### config.mk
export PLATFORM = asap7
export DESIGN_NAME = param_fifo_flat
export DESIGN_NICKNAME = d
export VERILOG_FILES = /design/src/rtl/fifo_pkg.sv /design/src/rtl/param_fifo_if.sv /design/src/rtl/fifo_mem.sv /design/src/rtl/param_fifo.sv /design/src/flat_wrapper.sv
export SDC_FILE = /design/constraint.sdc
export NUM_CORES = 1
export LEC_CHECK = 0
export BUFFER_PORTS_ARGS = -buffer_cell BUFx2_ASAP7_75t_R
export CORE_MARGIN = 1
export CORE_UTILIZATION = 61
export CORNER = WC
export DETAILED_ROUTE_END_ITERATION = 12
export PLACE_DENSITY = 0.85
export RECOVER_POWER = 50
export SLEW_MARGIN = 20
export SYNTH_ARGS = -nofsm -noshare
export SYNTH_HDL_FRONTEND = slang
export SYNTH_SLANG_ARGS = --single-unit
### constraint.sdc
# times in ps, capacitances in fF
create_clock -name clk -period 895 [get_ports clk]
set_input_delay 179 -clock clk [delete_from_list [all_inputs] [get_ports clk]]
set_output_delay 179 -clock clk [all_outputs]
set_load 1 [all_outputs]
### src/rtl/fifo_pkg.sv
// Shared FIFO definitions: default sizes, clog2 helper and the count-width rule.
package fifo_pkg;

    localparam int unsigned DEF_DATA_W = 4;
    localparam int unsigned DEF_DEPTH  = 4;

    // Ceiling log2; clog2(1) == 0.
    function automatic int unsigned clog2(input int unsigned value);
        int unsigned r;
        r = 0;
        while ((64'(1) << r) < 64'(value)) begin
            r = r + 1;
        end
        return r;
    endfunction

    // Occupancy counter width: one extra bit so that DEPTH itself is representable.
    function automatic int unsigned cnt_w(input int unsigned depth);
        return clog2(depth) + 1;
    endfunction

endpackage

### src/rtl/param_fifo_if.sv
// Producer/consumer bus of param_fifo; slave is the FIFO, master is the attached stage.
interface param_fifo_if
    import fifo_pkg::*;
#(
    parameter int unsigned DATA_W = DEF_DATA_W,
    parameter int unsigned DEPTH  = DEF_DEPTH
) ();

    localparam int unsigned CW = cnt_w(DEPTH);

    logic              clr;
    logic              enq;
    logic [DATA_W-1:0] din;
    logic              deq;
    logic [DATA_W-1:0] dout;
    logic              dout_valid;
    logic              full;
    logic              empty;
    logic              almost_full;
    logic              almost_empty;
    logic [CW-1:0]     count;
    logic              overflow;
    logic              underflow;

    modport master (
        output clr, enq, din, deq,
        input  dout, dout_valid, full, empty, almost_full, almost_empty,
               count, overflow, underflow
    );

    modport slave (
        input  clr, enq, din, deq,
        output dout, dout_valid, full, empty, almost_full, almost_empty,
               count, overflow, underflow
    );

endinterface

### src/rtl/fifo_mem.sv
// DEPTH x DATA_W storage with one write port and one registered read port.
module fifo_mem
    import fifo_pkg::*;
#(
    parameter int unsigned DATA_W = DEF_DATA_W,
    parameter int unsigned DEPTH  = DEF_DEPTH,
    localparam int unsigned AW    = clog2(DEPTH)
) (
    input  logic              clk,
    input  logic              nrst,
    input  logic              we,
    input  logic [AW-1:0]     waddr,
    input  logic [DATA_W-1:0] wdata,
    input  logic              re,
    input  logic [AW-1:0]     raddr,
    output logic [DATA_W-1:0] rdata
);

    logic [DATA_W-1:0] mem [0:DEPTH-1];

    // Storage array; intentionally not reset, entries are always written before being read.
    always_ff @(posedge clk) begin
        if (we) begin
            mem[waddr] <= wdata;
        end
    end

    // Read register; holds its value when no read is issued.
    always_ff @(posedge clk or negedge nrst) begin
        if (!nrst) begin
            rdata <= '0;
        end else if (re) begin
            rdata <= mem[raddr];
        end
    end

endmodule

### src/rtl/param_fifo.sv
// Synchronous FIFO with occupancy count, threshold flags, sticky error flags and flush.
module param_fifo
    import fifo_pkg::*;
#(
    parameter int unsigned DATA_W   = DEF_DATA_W,
    parameter int unsigned DEPTH    = DEF_DEPTH,
    parameter int unsigned AF_LEVEL = DEPTH - 1,
    parameter int unsigned AE_LEVEL = 1
) (
    input  logic         clk,
    input  logic         nrst,
    param_fifo_if.slave  bus
);

    localparam int unsigned AW = clog2(DEPTH);
    localparam int unsigned CW = cnt_w(DEPTH);

    localparam logic [CW-1:0] FULL_LVL = CW'(DEPTH);
    localparam logic [CW-1:0] AF_LVL   = CW'(AF_LEVEL);
    localparam logic [CW-1:0] AE_LVL   = CW'(AE_LEVEL);

    logic [AW-1:0]     head;
    logic [AW-1:0]     tail;
    logic [CW-1:0]     count;
    logic              dout_valid;
    logic              overflow;
    logic              underflow;
    logic [DATA_W-1:0] rdata;

    logic full_c;
    logic empty_c;
    logic wr_ok_c;
    logic rd_ok_c;
    logic we_c;
    logic re_c;

    // Status decodes straight off the registered count.
    always_comb begin
        full_c  = (count == FULL_LVL);
        empty_c = (count == '0);
    end

    // Accept decisions; a flush suppresses both memory ports, reset suppresses writes.
    always_comb begin
        wr_ok_c = bus.enq & (~full_c | bus.deq);
        rd_ok_c = bus.deq & ~empty_c;
        we_c    = wr_ok_c & ~bus.clr & nrst;
        re_c    = rd_ok_c & ~bus.clr;
    end

    // Pointers, occupancy, read-valid pulse and sticky error flags.
    always_ff @(posedge clk or negedge nrst) begin
        if (!nrst) begin
            head       <= '0;
            tail       <= '0;
            count      <= '0;
            dout_valid <= 1'b0;
            overflow   <= 1'b0;
            underflow  <= 1'b0;
        end else if (bus.clr) begin
            head       <= '0;
            tail       <= '0;
            count      <= '0;
            dout_valid <= 1'b0;
            overflow   <= 1'b0;
            underflow  <= 1'b0;
        end else begin
            if (wr_ok_c) begin
                tail <= tail + AW'(1);
            end
            if (rd_ok_c) begin
                head <= head + AW'(1);
            end
            count      <= count + CW'(wr_ok_c) - CW'(rd_ok_c);
            dout_valid <= rd_ok_c;
            if (bus.enq && !wr_ok_c) begin
                overflow <= 1'b1;
            end
            if (bus.deq && !rd_ok_c) begin
                underflow <= 1'b1;
            end
        end
    end

    fifo_mem #(
        .DATA_W (DATA_W),
        .DEPTH  (DEPTH)
    ) u_mem (
        .clk   (clk),
        .nrst  (nrst),
        .we    (we_c),
        .waddr (tail),
        .wdata (bus.din),
        .re    (re_c),
        .raddr (head),
        .rdata (rdata)
    );

    // Drive the bus outputs.
    always_comb begin
        bus.dout         = rdata;
        bus.dout_valid   = dout_valid;
        bus.count        = count;
        bus.full         = full_c;
        bus.empty        = empty_c;
        bus.almost_full  = (count >= AF_LVL);
        bus.almost_empty = (count <= AE_LVL);
        bus.overflow     = overflow;
        bus.underflow    = underflow;
    end

endmodule
### src/flat_wrapper.sv
// flat-port wrapper written by rule: the top's interface ports become plain ports
module param_fifo_flat import fifo_pkg::*;
#(
    parameter int unsigned DATA_W   = DEF_DATA_W,
    parameter int unsigned DEPTH    = DEF_DEPTH,
    parameter int unsigned AF_LEVEL = DEPTH - 1,
    parameter int unsigned AE_LEVEL = 1
)
  (clk, nrst, bus_clr, bus_enq, bus_din, bus_deq, bus_dout, bus_dout_valid, bus_full, bus_empty, bus_almost_full, bus_almost_empty, bus_count, bus_overflow, bus_underflow);
  param_fifo_if #(.DATA_W(DATA_W), .DEPTH(DEPTH)) bus_i ();
  input  logic clk;
  input  logic nrst;
  input wire logic [$bits(bus_i.clr)-1:0] bus_clr;
  input wire logic [$bits(bus_i.enq)-1:0] bus_enq;
  input wire logic [$bits(bus_i.din)-1:0] bus_din;
  input wire logic [$bits(bus_i.deq)-1:0] bus_deq;
  output wire logic [$bits(bus_i.dout)-1:0] bus_dout;
  output wire logic [$bits(bus_i.dout_valid)-1:0] bus_dout_valid;
  output wire logic [$bits(bus_i.full)-1:0] bus_full;
  output wire logic [$bits(bus_i.empty)-1:0] bus_empty;
  output wire logic [$bits(bus_i.almost_full)-1:0] bus_almost_full;
  output wire logic [$bits(bus_i.almost_empty)-1:0] bus_almost_empty;
  output wire logic [$bits(bus_i.count)-1:0] bus_count;
  output wire logic [$bits(bus_i.overflow)-1:0] bus_overflow;
  output wire logic [$bits(bus_i.underflow)-1:0] bus_underflow;
  assign bus_i.clr = bus_clr;
  assign bus_i.enq = bus_enq;
  assign bus_i.din = bus_din;
  assign bus_i.deq = bus_deq;
  assign bus_dout = bus_i.dout;
  assign bus_dout_valid = bus_i.dout_valid;
  assign bus_full = bus_i.full;
  assign bus_empty = bus_i.empty;
  assign bus_almost_full = bus_i.almost_full;
  assign bus_almost_empty = bus_i.almost_empty;
  assign bus_count = bus_i.count;
  assign bus_overflow = bus_i.overflow;
  assign bus_underflow = bus_i.underflow;
  param_fifo #(.DATA_W(DATA_W), .DEPTH(DEPTH), .AF_LEVEL(AF_LEVEL), .AE_LEVEL(AE_LEVEL)) u_core (.clk(clk), .nrst(nrst), .bus(bus_i));
endmodule
==> results.json, run 1 <==
{
  "status": "completed",
  "path_delay_family": "flip-flops",
  "syn_area_per_cell_um2": 0.131,
  "synth_ff_type": "DFFHQNx1",
  "placed_cell_area_um2": 24.8,
  "period_needed_ps": 513,
  "fin_util": 0.761,
  "cts_tree": "done",
  "critPathMaxStageDelay_ps": 132,
  "r2r_end": "u_core.bus.count[2]",
  "grt_usage": 0.0743,
  "root_buffer": "BUFx2",
  "power.leakage_nw": 263,
  "setup_viol": 0,
  "pwr-share-comb": 0.403,
  "rsz0062_at_grt": "false",
  "tns_ps": 0,
  "die_y_um": 8.01,
  "synth-seq-cells": 30,
  "drc": 0,
  "crit_path_max_fanout": 6,
  "startpoint": "u_core.bus.count[1]",
  "nNetsFinal": 216,
  "core_area_um2": 33.7,
  "cts-resized-gates": 0,
  "cp.required_ps": 716,
  "synth_most_common_cell": "INVx1",
  "final_area_um2": 25.6,
  "postRouteAntennaNets": 0,
  "syn_to_final_growth_pct": 16.5,
  "p_sw_mw": 0.0420,
  "worstHoldPathType": "flip-flop to flip-flop",
  "ys_warn_count": 1,
  "grt_max_degree": 19,
  "fmax_mhz": 1950,
  "end_kind": "primary output",
  "hold_viol": 0,
  "nFillCells": 174,
  "die_w_um": 8.01,
  "dr.pass1.iters": 4,
  "ys_top_cells_by_area": "DFFASRHQNx1, DFFHQNx1, INVx1, AO21x1, AND3x1",
  "io_buffer_count": 22,
  "yosys.area.top_type": "DFFASRHQNx1",
  "crit_chain": "AND3x1 > BUFx2",
  "cts_max_path_buffers": 2,
  "vdd_drop_max_v": 0.00148,
  "reg2reg_depth": 7,
  "synth_top_area_frac": 0.241,
  "reg2reg_slack_ps": 407,
  "hold_depth": 1,
  "n_antenna_cell": 0,
  "seq_area_frac_synth": 0.453,
  "critPathLaunchType": "flip-flop",
  "synth.top_cells.by_count": "INVx1, DFFHQNx1, AO21x1",
  "clkPwrFrac": 0.173,
  "critical_path_arrival_ps": 334,
  "internal_power_mw": 0.0894,
  "power.share.switching": 0.319,
  "p_seq_frac": 0.424,
  "wirelength_um": 375,
  "maxSlewViolCount": 0,
  "grt_pass1_wl_um": 630,
  "critical_path.n_buffers_inverters": 1,
  "reg2reg_from": "u_core.bus.count[1]",
  "cts_buffers": 5,
  "synthCells": 168,
  "synth_area_um2": 22.0,
  "gp_congestion": 0.522,
  "cp_slowest_cell": "DFFASRHQNx1",
  "finalClockSkew_ps": 8.10,
  "synth.distinct_cells": 25,
  "path_clk_slew_ps": 45,
  "hpwl_um": 292,
  "ios": 23,
  "powerDensity_nw_per_um2": 5140,
  "drv_cap": 0,
  "crit_cells": 2,
  "period_share": 0.573,
  "grt_pass1_vias": 1393,
  "path_class": "flip-flop to primary output",
  "insertion_delay_ps": 75,
  "avgViaCountPerCell": 6.10,
  "cts_setup_buffers": 0,
  "cts_num_sinks": 30,
  "finalNonFillerCells": 249,
  "crit_end": "bus_empty",
  "cts_hold_buf": 0,
  "seq_area_um2": 9.97,
  "drtIter0Drc": 44,
  "maxSlewHeadroom": 0.273,
  "worst_slew_pin_slew_ps": 233,
  "vias": 1519,
  "multi_input_area_um2": 9.89,
  "grt_overflow": 0,
  "htree_levels": 2,
  "start_util": 0.653,
  "place_inst": 241,
  "drive_gt1_frac": 0.324,
  "rows": 21,
  "die_area_um2": 64.1,
  "async_flop_share": 0.467,
  "wl_per_cell_um": 1.51
}
[layout make-up]
type | instances | area share
Sequential cell | 30 | 0.389
Multi-Input combinational cell | 99 | 0.386
Timing Repair Buffer | 22 | 0.0626
Inverter | 34 | 0.0580
Tap cell | 42 | 0.0478
Clock buffer | 7 | 0.0301
Tie cell | 14 | 0.0239
Clock inverter | 1 | 0.00284
[metal layers]
layer / wire length (µm) / track usage / vias up
M1: - / - / 603
M2: 145 / 0.166 / 820
M3: 183 / 0.143 / 77
M4: 30 / 0.0264 / 19
M5: 15 / 0.0303 / 0
M6: 0 / 0 / 0
M7: 0 / 0 / -
[per-stage QoR]
stage                     setup slack (ps)  hold slack, ps  total power [mW]
after CTS                              382            86.2             0.132
after global placement                 397            85.2             0.109
after global routing                   369            88.0             0.136
after floorplan                        439            80.0             0.101
final                                  382            85.9             0.132
after detailed placement               387            87.5             0.110
[worst min-delay path by stage]
stage / start / endpoint / slack, ps
finish: u_core.bus.overflow / u_core.bus.overflow / 86
global route: u_core.bus.overflow / u_core.bus.overflow / 88
CTS: u_core.bus.overflow / u_core.bus.overflow / 86
detailed placement: u_core.bus.overflow / u_core.bus.overflow / 88
global placement: u_core.bus.overflow / u_core.bus.overflow / 85
floorplan: u_core.bus.overflow / u_core.bus.overflow / 80
[cell usage in the layout, fill, tap and decap left out]
cell         Yosys  routed
INVx1           33      34
BUFx2            0      27
DFFHQNx1        16      16
AO21x1          15      15
AND3x1          14      14
DFFASRHQNx1     14      14
TIEHIx1          1      14
OR3x1           11      11
NAND2x1         10      10
OA21x2          10      10
OA211x2          8       8
AND2x2           7       7
XNOR2x2          5       5
NOR2x1           3       3
OR2x2            3       3
AND4x1           3       3
NAND2x2          3       3
AOI21x1          2       2
OAI21x1          2       2
BUFx10           0       2
OR3x2            1       1
OR4x1            1       1
FAx1             1       1
INVx3            1       1
[power groups by stage]
| stage | Sequential, mW | Clock (mW) | Combinational, mW |
|---|---|---|---|
| 3_5_place_dp | 0.0570 | 0 | 0.0530 |
| 3_3_place_gp | 0.0566 | 0 | 0.0519 |
| 4_1_cts | 0.0558 | 0.0230 | 0.0534 |
| 5_1_grt | 0.0564 | 0.0238 | 0.0559 |
| 6_report | 0.0558 | 0.0228 | 0.0530 |
| 2_1_floorplan | 0.0542 | 0 | 0.0464 |
[state kept, by name, indices dropped and copies added (netlist names)]
| signal | cells |
|---|---|
| u_core.bus.count | 3 |
| u_core.bus.dout_valid | 1 |
| u_core.bus.overflow | 1 |
| u_core.bus.underflow | 1 |
| u_core.head | 2 |
| u_core.tail | 2 |
| u_core.u_mem.mem | 16 |
| u_core.u_mem.rdata | 4 |
[worst reg2reg max path, stage delays in order (launching register included)]
cell         delay, ps
DFFASRHQNx1        132
AND3x1              82
AOI21x1             35
AND2x2              40
FAx1                34
XNOR2x2             65
XNOR2x2             43
AND2x2              29
[kinds of logic after synthesis]
kind of cell	count (synthesis)	synth area share
AND/OR/NAND/NOR	56	0.234
buffers and inverters	38	0.0954
AO/OA/AOI/OAI	37	0.170
flip-flops	30	0.453
XOR/XNOR	5	0.0364
adder cells (fa/ha/maj)	1	0.00928
other	1	0.00199
No activity file was read; power rests on OpenSTA's default activity.
==> run 2, diff against run 1 <==
CORE_UTILIZATION = 51   (was 61)
PLACE_DENSITY = 0.76   (was 0.85)
clock period = 455 ps   (was 895 ps; I/O delays follow)
==> results.json, run 2 (synthesized netlist as in run 1, its figures left out) <==
{
  "status": "completed",
  "drc": 0,
  "grt_pass1_wl_um": 601,
  "setup_viol": 0,
  "period_share": 0.951,
  "core_area_um2": 42.3,
  "ios": 23,
  "grt_pass1_vias": 1354,
  "n_antenna_cell": 0,
  "path_clk_slew_ps": 40,
  "cts-resized-gates": 0,
  "top_regs": "u_core.u_mem.mem x16, u_core.u_mem.rdata x4, u_core.bus.count x3",
  "crit_path_max_fanout": 6,
  "layout_commonest_cell": "BUFx2",
  "path_class": "flip-flop to flip-flop",
  "maxSlewViolCount": 0,
  "drtIter0Drc": 23,
  "cts_buffers": 5,
  "vdd_drop_max_v": 0.00177,
  "reg2reg_from": "u_core.bus.count[2]",
  "finalClockSkew_ps": 6.83,
  "power.leakage_nw": 261,
  "regMostFlops": "u_core.u_mem.mem",
  "largest_register_ffs": 16,
  "worst_slew_pin_slew_ps": 122,
  "maxSlewHeadroom": 0.619,
  "grt_max_degree": 19,
  "grt_usage": 0.0636,
  "p_total_mw": 0.248,
  "root_buffer": "BUFx2",
  "hpwl_um": 286,
  "drv_cap": 0,
  "gp_congestion": 0.520,
  "dr.pass1.iters": 2,
  "period_needed_ps": 433,
  "final_cell_mix": "BUFx2, INVx1, DFFHQNx1, AO21x1",
  "cts_num_sinks": 30,
  "die_y_um": 8.57,
  "end_kind": "flip-flop",
  "start_util": 0.520,
  "tns_ps": 0,
  "hold_viol": 0,
  "die_area_um2": 73.4,
  "cts_tree": "done",
  "cts_max_path_buffers": 2,
  "startpoint": "u_core.bus.count[2]",
  "io_buffer_count": 22,
  "wirelength_um": 366,
  "worstHoldPathType": "input pin to async pin",
  "syn_to_final_growth_pct": 17.8,
  "critical_path_arrival_ps": 483,
  "grt_overflow": 0,
  "rows": 24,
  "nNetsFinal": 221,
  "avgViaCountPerCell": 5.85,
  "powerDensity_nw_per_um2": 9590,
  "vias": 1521,
  "drive_gt1_frac": 0.340,
  "wl_per_cell_um": 1.41,
  "htree_levels": 2,
  "insertion_delay_ps": 74,
  "cp.required_ps": 505,
  "die_w_um": 8.57,
  "postRouteAntennaNets": 0,
  "critPathLaunchType": "flip-flop",
  "rsz0062_at_grt": "false",
  "fmax_mhz": 2310
}
-- run 2: final timing paths --
check | end | slack (ps) | cells past startpoint
hold reg to reg | u_core.bus.overflow | 85 | 1
setup reg to reg | u_core.bus.count[2] | 22 | 7
max in group asynchronous | u_core.u_mem.rdata[0] | 336 | 3
hold / removal | u_core.tail[0] | 29 | 2
min in group clk | u_core.bus.overflow | 33 | 2
setup / recovery | u_core.bus.count[2] | 22 | 7
-- run 2: worst max-delay path, stage by stage, from the launching register on --
cell,delay (ps)
DFFASRHQNx1,123
AND3x1,58
AOI21x1,24
AND2x2,37
FAx1,34
XNOR2x2,63
XNOR2x2,42
AND2x2,28
-- run 2: repair_timing --
action | CTS | global route
hold buffers | 0 | 1
hold endpoints to repair | 0 | 2
setup buffers | 0 | 0
-- run 2: per-layer routing --
metal | global-route usage | wire length, µm | up-vias | part of all wire
M1 | - | - | 613 | -
M2 | 0.141 | 139 | 798 | 0.38
M3 | 0.115 | 173 | 91 | 0.47
M4 | 0.0247 | 33 | 19 | 0.090
M5 | 0.0322 | 19 | 0 | 0.052
M6 | 0 | 0 | 0 | 0
M7 | 0 | 0 | - | 0
-- run 2: through the flow --
| step | hold slack [ps] | instances | util | setup WS, ps | instance area [µm²] |
|---|---|---|---|---|---|
| floorplan | 62.8 | 181 | - | 4.75 | 22.6 |
| global placement | 85.4 | 251 | 0.597 | 36.7 | 25.3 |
| detailed placement | 86.4 | 251 | 0.597 | 26.5 | 25.3 |
| CTS | 4.67 | 259 | 0.611 | 24.3 | 25.9 |
| global route | 23.1 | 260 | 0.612 | 6.31 | 25.9 |
| finish | 29.4 | 260 | 0.612 | 22.3 | 25.9 |
-- run 2: final cells by class --
cell class                      count  area (µm²)
Inverter                           34        1.49
Fill cell                         231        16.4
Sequential cell                    30        9.97
Clock buffer                        8       0.583
Tap cell                           48        1.40
Tie cell                           14       0.612
Multi-Input combinational cell     99        9.89
Timing Repair Buffer               27        1.97
-- run 2: where the power goes --
group / internal (mW) / total, mW / switching (mW)
Sequential: 0.0928 / 0.105 / 0.0123
Combinational: 0.0612 / 0.110 / 0.0490
Clock: 0.0137 / 0.0330 / 0.0193
Total: 0.168 / 0.248 / 0.0806
